--- config.mk ---
export PLATFORM = ihp-sg13g2
export DESIGN_NAME = otp_session_ctrl_flat
export DESIGN_NICKNAME = d
export VERILOG_FILES = /design/src/rtl/otp_session_if.sv /design/src/rtl/otp_session_ctrl.sv /design/src/flat_wrapper.sv
export SDC_FILE = /design/constraint.sdc
export NUM_CORES = 1
export LEC_CHECK = 0
export ABC_AREA = 1
export BUFFER_PORTS_ARGS = -buffer_cell sg13g2_buf_2
export CAP_MARGIN = 20
export CORE_MARGIN = 20
export CORE_UTILIZATION = 40
export CTS_CLUSTER_DIAMETER = 40
export DETAILED_ROUTE_END_ITERATION = 12
export GPL_ROUTABILITY_DRIVEN = 0
export PLACE_DENSITY = 0.71
export SYNTH_ARGS = -nofsm -noshare
export SYNTH_HDL_FRONTEND = slang
export SYNTH_SLANG_ARGS = --single-unit
--- constraint.sdc ---
create_clock -name clk -period 1.4 [get_ports clk]
set_input_delay 0.14 -clock clk [delete_from_list [all_inputs] [get_ports clk]]
set_output_delay 0.14 -clock clk [all_outputs]
set_load 0.05 [all_outputs]
--- src/rtl/otp_session_if.sv ---
// Handshake bundle between the OTP session controller, the LFSR digit
// source and the keypad/host entry side.
interface otp_session_if #(
  parameter int unsigned MAX_ATTEMPTS = 3
);
  localparam int unsigned FC_W = $clog2(MAX_ATTEMPTS + 1);

  logic [15:0]     otp_in;
  logic            gen_req;
  logic            entry_valid;
  logic [15:0]     entry_code;
  logic [15:0]     otp_out;
  logic            otp_valid;
  logic            auth_pass;
  logic            auth_fail;
  logic            expired;
  logic            locked;
  logic [FC_W-1:0] fail_count;

  // Host / generator side
  modport master (
    output otp_in, gen_req, entry_valid, entry_code,
    input  otp_out, otp_valid, auth_pass, auth_fail, expired, locked, fail_count
  );

  // Session controller side
  modport slave (
    input  otp_in, gen_req, entry_valid, entry_code,
    output otp_out, otp_valid, auth_pass, auth_fail, expired, locked, fail_count
  );
endinterface

--- src/rtl/otp_session_ctrl.sv ---
// OTP session controller: captures a generated 4-digit BCD code, opens a
// timed entry window, checks entries, counts failures and enforces lockout.
module otp_session_ctrl #(
  parameter int unsigned TIMEOUT_CYCLES = 1000,
  parameter int unsigned MAX_ATTEMPTS   = 3,
  parameter int unsigned LOCK_CYCLES    = 500
) (
  input  logic         clk,
  input  logic         reset,
  otp_session_if.slave bus
);

  localparam int unsigned FC_W   = $clog2(MAX_ATTEMPTS + 1);
  localparam int unsigned WIN_W  = $clog2(TIMEOUT_CYCLES + 1);
  localparam int unsigned LOCK_W = $clog2(LOCK_CYCLES + 1);

  localparam logic [1:0] S_IDLE   = 2'd0;
  localparam logic [1:0] S_ARMED  = 2'd1;
  localparam logic [1:0] S_LOCKED = 2'd2;

  logic [1:0]        state_q, state_d;
  logic [WIN_W-1:0]  win_cnt_q, win_cnt_d;
  logic [LOCK_W-1:0] lock_cnt_q, lock_cnt_d;
  logic [15:0]       otp_q, otp_d;
  logic [FC_W-1:0]   fcnt_q, fcnt_d;
  logic              pass_q, pass_d;
  logic              fail_q, fail_d;
  logic              exp_q, exp_d;
  logic              valid_q, locked_q;
  logic [FC_W-1:0]   fcnt_inc;

  assign fcnt_inc = fcnt_q + FC_W'(1);

  // Next-state and output decode for the session FSM
  always_comb begin
    state_d    = state_q;
    win_cnt_d  = win_cnt_q;
    lock_cnt_d = lock_cnt_q;
    otp_d      = otp_q;
    fcnt_d     = fcnt_q;
    pass_d     = 1'b0;
    fail_d     = 1'b0;
    exp_d      = 1'b0;

    case (state_q)
      S_IDLE: begin
        if (bus.gen_req) begin
          otp_d     = bus.otp_in;
          win_cnt_d = WIN_W'(TIMEOUT_CYCLES);
          fcnt_d    = '0;
          state_d   = S_ARMED;
        end
      end

      S_ARMED: begin
        if (bus.entry_valid) begin
          if (bus.entry_code == otp_q) begin
            pass_d    = 1'b1;
            otp_d     = '0;
            fcnt_d    = '0;
            win_cnt_d = '0;
            state_d   = S_IDLE;
          end else begin
            fail_d = 1'b1;
            fcnt_d = fcnt_inc;
            if (fcnt_inc == FC_W'(MAX_ATTEMPTS)) begin
              state_d    = S_LOCKED;
              lock_cnt_d = LOCK_W'(LOCK_CYCLES);
              otp_d      = '0;
              win_cnt_d  = '0;
            end else if (win_cnt_q == WIN_W'(1)) begin
              // Mismatch on the last window cycle closes the window too
              exp_d     = 1'b1;
              otp_d     = '0;
              win_cnt_d = '0;
              state_d   = S_IDLE;
            end else begin
              win_cnt_d = win_cnt_q - WIN_W'(1);
            end
          end
        end else if (bus.gen_req) begin
          // Regenerate: new code and fresh window, attempt budget kept
          otp_d     = bus.otp_in;
          win_cnt_d = WIN_W'(TIMEOUT_CYCLES);
        end else if (win_cnt_q == WIN_W'(1)) begin
          exp_d     = 1'b1;
          otp_d     = '0;
          win_cnt_d = '0;
          state_d   = S_IDLE;
        end else begin
          win_cnt_d = win_cnt_q - WIN_W'(1);
        end
      end

      S_LOCKED: begin
        if (lock_cnt_q == LOCK_W'(1)) begin
          lock_cnt_d = '0;
          fcnt_d     = '0;
          state_d    = S_IDLE;
        end else begin
          lock_cnt_d = lock_cnt_q - LOCK_W'(1);
        end
      end

      default: begin
        state_d    = S_IDLE;
        win_cnt_d  = '0;
        lock_cnt_d = '0;
        otp_d      = '0;
        fcnt_d     = '0;
      end
    endcase
  end

  // State, counters and registered outputs; level outputs follow the next state
  always_ff @(posedge clk or negedge reset) begin
    if (!reset) begin
      state_q    <= S_IDLE;
      win_cnt_q  <= '0;
      lock_cnt_q <= '0;
      otp_q      <= '0;
      fcnt_q     <= '0;
      pass_q     <= 1'b0;
      fail_q     <= 1'b0;
      exp_q      <= 1'b0;
      valid_q    <= 1'b0;
      locked_q   <= 1'b0;
    end else begin
      state_q    <= state_d;
      win_cnt_q  <= win_cnt_d;
      lock_cnt_q <= lock_cnt_d;
      otp_q      <= otp_d;
      fcnt_q     <= fcnt_d;
      pass_q     <= pass_d;
      fail_q     <= fail_d;
      exp_q      <= exp_d;
      valid_q    <= (state_d == S_ARMED);
      locked_q   <= (state_d == S_LOCKED);
    end
  end

  assign bus.otp_out    = otp_q;
  assign bus.otp_valid  = valid_q;
  assign bus.auth_pass  = pass_q;
  assign bus.auth_fail  = fail_q;
  assign bus.expired    = exp_q;
  assign bus.locked     = locked_q;
  assign bus.fail_count = fcnt_q;

endmodule

--- src/flat_wrapper.sv ---
// flat-port wrapper written by rule: the top's interface ports become plain ports
module otp_session_ctrl_flat 
#(
  parameter int unsigned TIMEOUT_CYCLES = 1000,
  parameter int unsigned MAX_ATTEMPTS   = 3,
  parameter int unsigned LOCK_CYCLES    = 500
)
  (clk, reset, bus_otp_in, bus_gen_req, bus_entry_valid, bus_entry_code, bus_otp_out, bus_otp_valid, bus_auth_pass, bus_auth_fail, bus_expired, bus_locked, bus_fail_count);
  otp_session_if #(.MAX_ATTEMPTS(MAX_ATTEMPTS)) bus_i ();
  input  logic clk;
  input  logic reset;
  input wire logic [$bits(bus_i.otp_in)-1:0] bus_otp_in;
  input wire logic [$bits(bus_i.gen_req)-1:0] bus_gen_req;
  input wire logic [$bits(bus_i.entry_valid)-1:0] bus_entry_valid;
  input wire logic [$bits(bus_i.entry_code)-1:0] bus_entry_code;
  output wire logic [$bits(bus_i.otp_out)-1:0] bus_otp_out;
  output wire logic [$bits(bus_i.otp_valid)-1:0] bus_otp_valid;
  output wire logic [$bits(bus_i.auth_pass)-1:0] bus_auth_pass;
  output wire logic [$bits(bus_i.auth_fail)-1:0] bus_auth_fail;
  output wire logic [$bits(bus_i.expired)-1:0] bus_expired;
  output wire logic [$bits(bus_i.locked)-1:0] bus_locked;
  output wire logic [$bits(bus_i.fail_count)-1:0] bus_fail_count;
  assign bus_i.otp_in = bus_otp_in;
  assign bus_i.gen_req = bus_gen_req;
  assign bus_i.entry_valid = bus_entry_valid;
  assign bus_i.entry_code = bus_entry_code;
  assign bus_otp_out = bus_i.otp_out;
  assign bus_otp_valid = bus_i.otp_valid;
  assign bus_auth_pass = bus_i.auth_pass;
  assign bus_auth_fail = bus_i.auth_fail;
  assign bus_expired = bus_i.expired;
  assign bus_locked = bus_i.locked;
  assign bus_fail_count = bus_i.fail_count;
  otp_session_ctrl #(.TIMEOUT_CYCLES(TIMEOUT_CYCLES), .MAX_ATTEMPTS(MAX_ATTEMPTS), .LOCK_CYCLES(LOCK_CYCLES)) u_core (.clk(clk), .reset(reset), .bus(bus_i));
endmodule
==> results.py, run 1 <==
metrics = {
    "clock_network": {
        "clock_path_buffers": 2,
        "cts-buffers-inserted": 9,
        "clk_pin_slew_ns": 0.05,
        "hold_buffers": 0,
        "cts-htree-levels": 3,
        "cts_sinks": 42,
        "insertion_delay_ns": 0.23,
        "clockRootBuffer": "buf_4",
        "cts_tree": "done",
    },
    "finish": {
        "nNetsFinal": 533,
        "antennaDiodeCount": 0,
        "drive_gt1_share_pct": 22.4,
        "num-fill-cells": 802,
        "fin_cells": 501,
        "synthToLayoutAreaGrowth_pct": 15.5,
    },
    "grt": {
        "grt_use_total_pct": 6.86,
        "grt_antenna_before_repair": 0,
        "grt_pass1_vias": 2952,
        "grt-ovfl-total": 0,
        "grt_max_degree": 9,
        "grt_pass1_wl_um": 18700,
    },
    "critical_path": {
        "critPathMaxStageDelay_ns": 0.22,
        "crit_path_start_kind": "flip-flop",
        "cp_top_family": "simple AND/OR/NAND/NOR gates",
        "worst-endpoint-arrival_ns": 1.37,
        "critical_path.max_fanout": 6,
        "reg2regPathDepth": 11,
        "r2r_start": "u_core.bus.otp_out[4]$_DFFE_PN0P_",
        "crit_start": "u_core.bus.otp_out[4]$_DFFE_PN0P_",
        "worstSetupPathType": "reg2reg",
        "worstSetupEndpointType": "flip-flop",
        "slowest_stage": "dfrbpq_1",
        "crit_required_ns": 1.52,
        "path_depth": 11,
        "path_buf_inv": 2,
        "path_cells": "xor2_1 -> nor2_1 -> nand2_1 -> nor2_2 -> nand2_2 -> nand3_1 -> buf_4 -> buf_2 -> nand2_2 -> nand2_1 -> a21oi_1",
    },
    "synth": {
        "yosys-top-cells-area": "dfrbpq_1 39%, nand2_1 12%, a21oi_1 9.9%",
        "yosys.area.top_type": "dfrbpq_1",
        "syn_area_um2": 5290,
        "yosys_register_bits": 42,
        "seq_area_frac_synth_pct": 38.9,
        "netlist_instances": 400,
        "synthDistinctLibCells": 30,
        "synth_nets": 436,
        "ys_warn_count": 1,
        "synth_top_area_share_pct": 38.9,
        "avgSynthCellArea_um2": 13.2,
    },
    "sta": {
        "skew_ns": 0.00874,
        "fin_crit_ns": 1.26,
        "worst_pin_slew_ns": 0.275,
        "max_freq_mhz": 796,
        "rsz0062_at_grt": "no",
        "maxSlewHeadroom_pct": 89.0,
        "drv_fanout": 0,
        "finalCritPeriodShare_pct": 89.7,
        "finalHoldViolations": 0,
        "setup_viol": 0,
        "hold_slack_ns": 0.115,
        "final_max_slew_viol_count": 0,
    },
    "power": {
        "netSwitchingPower_uw": 487,
        "seq_power_share_pct": 66.4,
        "p_clk_share_pct": 22.2,
        "p_leak_uw": 0.423,
        "combPwrFrac_pct": 11.4,
        "ir_worst_vdd_uv": 6340,
        "p_int_uw": 1950,
        "switching_share_pct": 20.0,
        "p_per_area_nw_per_um2": 399,
    },
    "place": {
        "dp.cells": 481,
        "port_buffers": 58,
        "hpwlAfterDp_um": 9360,
    },
    "detailed_routing": {
        "antenna_left": 0,
        "first_pass_iters": 4,
        "num_vias": 2924,
        "via_per_inst": 5.84,
        "drt-total-wl_um": 11800,
        "wl_per_cell_um": 23.5,
        "drt-initial-drc-count": 141,
        "drc": 0,
    },
    "floorplanning": {
        "taps": 0,
        "die_w_um": 155,
        "die_area_um2": 24000,
        "ios": 59,
        "start_util_pct": 42.1,
        "rows": 29,
        "coreArea_um2": 12600,
        "die_h_um": 155,
    },
    "min_path": {
        "hold_path_class": "in2async",
    },
    "flow_run": {
        "drv_cap": 0,
    },
    "status": {
        "outcome": "finished, final reports clean",
    },
}
-- final cells by class --
type / count / area [µm²] / area share [%]
Clock buffer: 9 / 131 / 2.14
Sequential cell: 42 / 2060 / 33.7
Inverter: 20 / 114 / 1.87
Timing Repair Buffer: 106 / 904 / 14.8
Clock inverter: 6 / 32.7 / 0.534
Multi-Input combinational cell: 318 / 2870 / 47.0
-- placed cells by master (no fill, tap or decap) --
cell,synthesis,layout
inv_2,3,3
xnor2_1,4,4
nand3_1,32,32
a22oi_1,1,1
nor2b_2,1,1
nand4_1,2,2
nor3_1,2,2
a21oi_1,58,58
buf_2,1,66
nand2b_1,4,4
nor3_2,3,3
a21oi_2,3,3
and2_1,1,1
nor2b_1,3,3
nand2b_2,1,1
nand3b_1,2,2
nand2_1,87,87
nor2_1,43,41
nor4_1,2,2
buf_1,12,38
inv_1,17,23
dfrbpq_1,42,42
buf_4,3,11
or2_1,1,1
nand2_2,17,17
xor2_1,17,17
nor2_2,5,7
o21ai_1,29,29
-- cell usage after synthesis, drive strengths merged --
library cell,n
inv,20
a22oi,1
nor2b,4
nor4,2
nand2,104
or2,1
nand4,2
nand2b,5
nand3b,2
nor3,5
dfrbpq,42
a21oi,61
xnor2,4
o21ai,29
nor2,48
xor2,17
and2,1
buf,20
nand3,32
-- sequential cells by signal, indices dropped and copies added (netlist names) --
| name | count |
|---|---|
| u_core.win_cnt_q | 10 |
| u_core.bus.auth_fail | 1 |
| u_core.bus.expired | 1 |
| u_core.bus.locked | 1 |
| u_core.bus.auth_pass | 1 |
| u_core.bus.otp_out | 16 |
| u_core.bus.fail_count | 2 |
| u_core.lock_cnt_q | 9 |
| u_core.state_q | 1 |
-- final timing paths --
kind | end | slack (ns)
setup / recovery | u_core.bus.otp_out[11]$_DFFE_PN0P_ | 0.14
hold / removal | u_core.bus.otp_out[1]$_DFFE_PN0P_ | 0.12
setup reg to reg | u_core.bus.otp_out[11]$_DFFE_PN0P_ | 0.14
hold reg to reg | u_core.lock_cnt_q[5]$_DFFE_PN0P_ | 0.31
max in group asynchronous | u_core.lock_cnt_q[1]$_DFFE_PN0P_ | 0.83
min in group clk | u_core.bus.otp_out[10]$_DFFE_PN0P_ | 0.14
-- power by group through the flow --
stage	clock (µW)	sequential [µW]	combinational [µW]
2_1_floorplan	0	1680	114
3_3_place_gp	0	1640	270
3_5_place_dp	0	1640	273
4_1_cts	560	1620	276
5_1_grt	608	1620	303
6_report	541	1620	278
-- stage by stage --
step                      util, %  area (µm²)  total power [µW]  TNS (ns)  setup slack (ns)
after detailed placement     46.9        5900              1910   -0.0124           -0.0124
final                        48.6        6110              2440         0             0.144
after global routing         48.6        6110              2530         0            0.0281
after floorplan                 -        5290              1800         0             0.215
after global placement       46.9        5900              1910         0            0.0695
after CTS                    48.4        6080              2450         0            0.0278
-- layer usage --
layer | up-vias | GRT usage [%] | wire length [µm]
Metal1 | 1548 | - | -
Metal2 | 1300 | 17.6 | 6220
Metal3 | 76 | 10.5 | 5060
Metal4 | 0 | 0.270 | 481
Metal5 | - | 0 | 0
-- worst register-to-register path: cells and delay by family (launching register included) --
kind,cells,stage delay [ns]
AOI/OAI and AO/OA,1,0.05
and+or+nand+nor,7,0.52
xor gates and xnor gates,1,0.12
DFF,1,0.22
buffers and inverters,2,0.23
-- what timing repair did --
action                                  CTS  global route
endpoints found under the setup margin    2            33
pin swaps                                 0             1
setup buffers                             3             2
gates resized for setup                   0             3
cloned                                    0             0
-- kinds of logic after synthesis --
group,synth area share [%]
flip-flops,38.9
buffers and inverters,6.99
XOR/XNOR,5.76
AND/OR/NAND/NOR,32.5
AO/OA/AOI/OAI,15.9
(Power assumes the default switching activity.)
==> inputs of run 2 (changes only) <==
--- a/config.mk
+++ b/config.mk
@@ -13,7 +13,7 @@
 export CTS_CLUSTER_DIAMETER = 40
 export DETAILED_ROUTE_END_ITERATION = 12
 export GPL_ROUTABILITY_DRIVEN = 0
-export PLACE_DENSITY = 0.71
+export PLACE_DENSITY = 0.64
 export SYNTH_ARGS = -nofsm -noshare
 export SYNTH_HDL_FRONTEND = slang
 export SYNTH_SLANG_ARGS = --single-unit
==> run 2 against run 1 <==
- critical path depth is 1 lower
- non-clock buffer count is 3 lower
- power is 0.32% lower
- clock power hardly changed
- setup slack worse by 0.0038 ns
- flip-flop and latch count stayed put
- via count is 1.8% lower
- critical path type unchanged
==> results.py, run 2 (synthesized netlist as in run 1, its figures left out) <==
metrics = {
    "critical_path": {
        "worst-endpoint-arrival_ns": 1.38,
        "critPathMaxStageDelay_ns": 0.23,
        "path_cells": "xor2_1 -> nor2_1 -> nand2_1 -> nor2_1 -> nand2_2 -> nand3_1 -> buf_4 -> nand2_1 -> nand2_1 -> a21oi_1",
        "worstSetupPathType": "reg2reg",
        "critical_path.max_fanout": 8,
        "cp_top_family": "simple AND/OR/NAND/NOR gates",
        "crit_start": "u_core.bus.otp_out[4]$_DFFE_PN0P_",
        "crit_required_ns": 1.52,
        "path_buf_inv": 1,
        "slowest_stage": "dfrbpq_1",
        "cpMostUsedCell": "nand2_1",
        "crit_path_start_kind": "flip-flop",
        "worstSetupEndpointType": "flip-flop",
        "r2r_start": "u_core.bus.otp_out[4]$_DFFE_PN0P_",
    },
    "clock_network": {
        "clockRootBuffer": "buf_4",
        "cts_tree": "done",
        "insertion_delay_ns": 0.24,
        "cts_sinks": 42,
        "clk_pin_slew_ns": 0.05,
        "clock_path_buffers": 2,
        "cts-buffers-inserted": 9,
        "cts-htree-levels": 3,
    },
    "place": {
        "hpwlAfterDp_um": 9340,
        "place_area_um2": 5890,
        "port_buffers": 58,
    },
    "power": {
        "p_leak_uw": 0.425,
        "ir_worst_vdd_uv": 7900,
        "p_per_area_nw_per_um2": 399,
    },
    "grt": {
        "grt_use_total_pct": 6.90,
        "grt-ovfl-total": 0,
        "grt_max_degree": 9,
        "grt_pass1_vias": 2940,
        "grt_antenna_before_repair": 0,
        "grt_pass1_wl_um": 18800,
    },
    "finish": {
        "nNetsFinal": 530,
        "layout_common_cells": "87 x nand2_1, 62 x buf_2, 58 x a21oi_1",
        "drive_gt1_share_pct": 21.5,
        "multiInputGateArea_um2": 2870,
        "antennaDiodeCount": 0,
        "finalInstanceArea_um2": 6080,
        "layout_commonest_cell": "nand2_1",
        "seq_area_um2": 2060,
        "largest_register_ffs": 16,
        "synthToLayoutAreaGrowth_pct": 14.9,
        "num-fill-cells": 795,
    },
    "floorplanning": {
        "taps": 0,
        "rows": 29,
        "coreArea_um2": 12600,
        "die_area_um2": 24000,
        "ios": 59,
        "die_h_um": 155,
        "die_w_um": 155,
        "start_util_pct": 42.1,
    },
    "sta": {
        "worst_pin_slew_ns": 0.223,
        "finalHoldViolations": 0,
        "drv_fanout": 0,
        "finalCritPeriodShare_pct": 90.0,
        "skew_ns": 0.00772,
        "maxSlewHeadroom_pct": 91.1,
        "max_freq_mhz": 794,
        "hold_slack_ns": 0.130,
        "final_max_slew_viol_count": 0,
        "setup_viol": 0,
        "fin_crit_ns": 1.26,
        "rsz0062_at_grt": "no",
        "tns_ns": 0,
    },
    "min_path": {
        "min_from": "bus_otp_in[14]",
        "hold_path_class": "in2reg",
    },
    "status": {
        "outcome": "finished, final reports clean",
    },
    "detailed_routing": {
        "num_vias": 2872,
        "antenna_left": 0,
        "drt-initial-drc-count": 138,
        "first_pass_iters": 4,
        "wl_per_cell_um": 23.6,
        "drt-total-wl_um": 11700,
        "via_per_inst": 5.77,
        "drc": 0,
    },
    "flow_run": {
        "drv_cap": 0,
    },
}
## run 2: cell count changes in the layout (fill, tap and decap cells not counted), sizes merged
cell / delta
buf: -3
## run 2: through the flow
stage | util, % | total power [µW] | setup WS [ns] | cells
floorplan | - | 1800 | 0.215 | 400
global placement | 46.9 | 1910 | 0.140 | 482
detailed placement | 46.9 | 1910 | 0.122 | 482
CTS | 48.2 | 2450 | 0.109 | 497
global route | 48.4 | 2520 | 0.00997 | 498
finish | 48.4 | 2430 | 0.140 | 498
## run 2: layout make-up
type                            instances  share of cell area, %
Clock buffer                            9                   2.15
Clock inverter                          6                  0.537
Inverter                               20                   1.88
Multi-Input combinational cell        318                   47.1
Sequential cell                        42                   33.8
Timing Repair Buffer                  103                   14.5
## run 2: final timing paths
path                                                      end  slack [ns]  cells past startpoint
setup / recovery           u_core.bus.otp_out[12]$_DFFE_PN0P_        0.14                     10
min in group asynchronous  u_core.bus.otp_out[13]$_DFFE_PN0P_        0.14                      1
hold reg to reg              u_core.lock_cnt_q[5]$_DFFE_PN0P_        0.31                      2
max in group asynchronous     u_core.win_cnt_q[6]$_DFFE_PN0P_        0.81                      3
hold / removal             u_core.bus.otp_out[14]$_DFFE_PN0P_        0.13                      3
setup reg to reg           u_core.bus.otp_out[12]$_DFFE_PN0P_        0.14                     10
## run 2: repair_timing
item / 4_1_cts / 5_1_grt
endpoints found under the setup margin: 0 / 11
hold buffers: 0 / 0
setup buffers: 0 / 1
gates resized for setup: 0 / 2
## run 2: tightest hold or removal path: stages
cell and delay [ns]:
buf_2 0.07, a21oi_1 0.07, a21oi_1 0.06
## run 2: routing by layer
| layer | vias to the layer above | wire length (µm) | track usage [%] |
|---|---|---|---|
| Metal1 | 1547 | - | - |
| Metal2 | 1255 | 6040 | 17.2 |
| Metal3 | 68 | 5340 | 11.1 |
| Metal4 | 2 | 359 | 0 |
| Metal5 | - | 1 | 0 |
## run 2: where the power goes
part	switching [µW]	internal, µW
logic	174	102
registers	19.5	1600
clock network	288	249
==> inputs of run 3 (changes only) <==
--- a/config.mk
+++ b/config.mk
@@ -9,11 +9,11 @@
 export BUFFER_PORTS_ARGS = -buffer_cell sg13g2_buf_2
 export CAP_MARGIN = 20
 export CORE_MARGIN = 20
-export CORE_UTILIZATION = 40
+export CORE_UTILIZATION = 60
 export CTS_CLUSTER_DIAMETER = 40
 export DETAILED_ROUTE_END_ITERATION = 12
 export GPL_ROUTABILITY_DRIVEN = 0
-export PLACE_DENSITY = 0.64
+export PLACE_DENSITY = 0.89
 export SYNTH_ARGS = -nofsm -noshare
 export SYNTH_HDL_FRONTEND = slang
 export SYNTH_SLANG_ARGS = --single-unit
==> constraint.sdc (replaced) <==
create_clock -name clk -period 1.57 [get_ports clk]
set_input_delay 0.157 -clock clk [delete_from_list [all_inputs] [get_ports clk]]
set_output_delay 0.157 -clock clk [all_outputs]
set_load 0.05 [all_outputs]
==> run 3 against run 2 <==
- clock power fell by 11%
- via count rose by 4.8%
- clock skew rose by 0.00062 ns
==> results.py, run 3 (synthesized netlist as in run 1, its figures left out) <==
metrics = {
    "finish": {
        "fin_cells": 491,
        "largest_register_ffs": 16,
        "layout_commonest_cell": "nand2_1",
        "drive_gt1_share_pct": 21.0,
        "nNetsFinal": 523,
        "synthToLayoutAreaGrowth_pct": 13.6,
        "layout_common_cells": "87 x nand2_1, 60 x buf_2, 58 x a21oi_1",
        "antennaDiodeCount": 0,
    },
    "grt": {
        "grt_max_degree": 9,
        "busiest_layer": "Metal2",
        "grt_use_total_pct": 9.05,
        "grt_pass1_vias": 2950,
        "grt_pass1_wl_um": 18200,
        "grt-ovfl-total": 0,
        "gr-usage-metal3_pct": 13.7,
        "grt_antenna_before_repair": 0,
        "metal2_usage_pct": 23.6,
        "grtUsagemetal4_pct": 0.187,
    },
    "floorplanning": {
        "coreArea_um2": 8490,
        "die_w_um": 134,
        "taps": 0,
        "start_util_pct": 62.4,
        "die_area_um2": 17900,
        "die_h_um": 134,
        "ios": 59,
        "rows": 24,
    },
    "sta": {
        "maxSlewHeadroom_pct": 87.9,
        "setup_viol": 0,
        "drv_fanout": 0,
        "max_freq_mhz": 741,
        "fin_crit_ns": 1.35,
        "rsz0062_at_grt": "no",
        "finalWorstSetupSlack_ns": 0.221,
        "skew_ns": 0.00834,
        "tns_ns": 0,
        "finalHoldViolations": 0,
        "finalCritPeriodShare_pct": 85.9,
        "hold_slack_ns": 0.145,
        "worst_pin_slew_ns": 0.304,
        "final_max_slew_viol_count": 0,
    },
    "power": {
        "seq_power_share_pct": 66.6,
        "combPwrFrac_pct": 11.2,
        "netSwitchingPower_uw": 432,
        "ir_worst_vdd_uv": 4470,
        "p_leak_uw": 0.185,
        "p_clk_share_pct": 22.2,
        "p_per_area_nw_per_um2": 360,
        "switching_share_pct": 19.9,
        "p_int_uw": 1730,
    },
    "detailed_routing": {
        "drt-initial-drc-count": 256,
        "wl_metal4_um": 716,
        "wl_per_cell_um": 23.2,
        "via_per_inst": 6.13,
        "antenna_left": 0,
        "drt-total-wl_um": 11400,
        "metal3_length_um": 5020,
        "drc": 0,
        "num_vias": 3010,
        "first_pass_iters": 4,
        "wl_metal2_um": 5670,
    },
    "clock_network": {
        "cts_tree": "done",
        "clk_pin_slew_ns": 0.05,
        "cts-htree-levels": 3,
        "cts-buffers-inserted": 9,
        "insertion_delay_ns": 0.23,
        "clockRootBuffer": "buf_4",
        "cts-resized-gates": 0,
        "clock_path_buffers": 2,
        "cts_sinks": 42,
    },
    "critical_path": {
        "cp_top_family": "buffers and inverters",
        "crit_required_ns": 1.67,
        "worstSetupPathType": "reg2reg",
        "critical_path.max_fanout": 8,
        "critPathMaxStageDelay_ns": 0.27,
        "path_buf_inv": 3,
        "worst-endpoint-arrival_ns": 1.45,
        "worstSetupEndpointType": "flip-flop",
        "crit_path_start_kind": "flip-flop",
        "path_cells": "inv_1 -> nor2_1 -> inv_1 -> buf_1 -> a21oi_1 -> nand2_1 -> a21oi_1",
        "slowest_stage": "dfrbpq_1",
    },
    "status": {
        "outcome": "finished, final reports clean",
    },
    "place": {
        "port_buffers": 58,
        "hpwlAfterDp_um": 9060,
        "dp.cells": 473,
        "place_ws_ns": 0.164,
    },
    "min_path": {
        "hold_path_class": "in2async",
    },
    "flow_run": {
        "drv_cap": 0,
    },
}
==> run 3: power by group through the flow <==
stage	sequential [µW]	clock, µW	combinational, µW
CTS	1440	492	239
global placement	1460	0	234
detailed placement	1460	0	239
finish	1440	480	243
floorplan	1500	0	102
global route	1440	525	264
==> run 3: timing repair <==
item	in CTS	in global routing
setup endpoints to repair	0	1
setup buffers	0	3
hold buffers	0	0
==> run 3: final cells by class <==
type	instances	area, µm²
clock inverter	6	32.7
timing repair buffer	96	813
inverter	20	114
fill	432	2480
sequential	42	2060
multi-input combinational	318	2870
clock buffer	9	131
==> run 3: per-stage QoR <==
stage	total power, µW	instance area [µm²]	utilization [%]
floorplan	1600	5290	-
CTS	2170	5990	70.5
global route	2230	6010	70.8
global placement	1690	5820	68.6
finish	2170	6010	70.8
detailed placement	1700	5820	68.6
==> run 3: final timing paths <==
path	startpoint	to	slack, ns	depth (start not counted)
max in group asynchronous	reset	u_core.win_cnt_q[6]$_DFFE_PN0P_	0.95	3
min in group clk	bus_otp_in[10]	u_core.bus.otp_out[10]$_DFFE_PN0P_	0.15	3
worst max register to register	u_core.state_q[0]$_DFF_PN0_	u_core.bus.otp_out[0]$_DFFE_PN0P_	0.22	7
worst min register to register	u_core.win_cnt_q[4]$_DFFE_PN0P_	u_core.win_cnt_q[4]$_DFFE_PN0P_	0.31	2
worst min-delay path	reset	u_core.bus.locked$_DFF_PN0_	0.15	1
worst max-delay path	u_core.state_q[0]$_DFF_PN0_	u_core.bus.otp_out[0]$_DFFE_PN0P_	0.22	7
==> run 3: per-layer routing <==
metal,part of all wire [%],vias to the layer above
Metal1,-,1526
Metal2,50,1356
Metal3,44,128
Metal4,6.3,0
Metal5,0,-
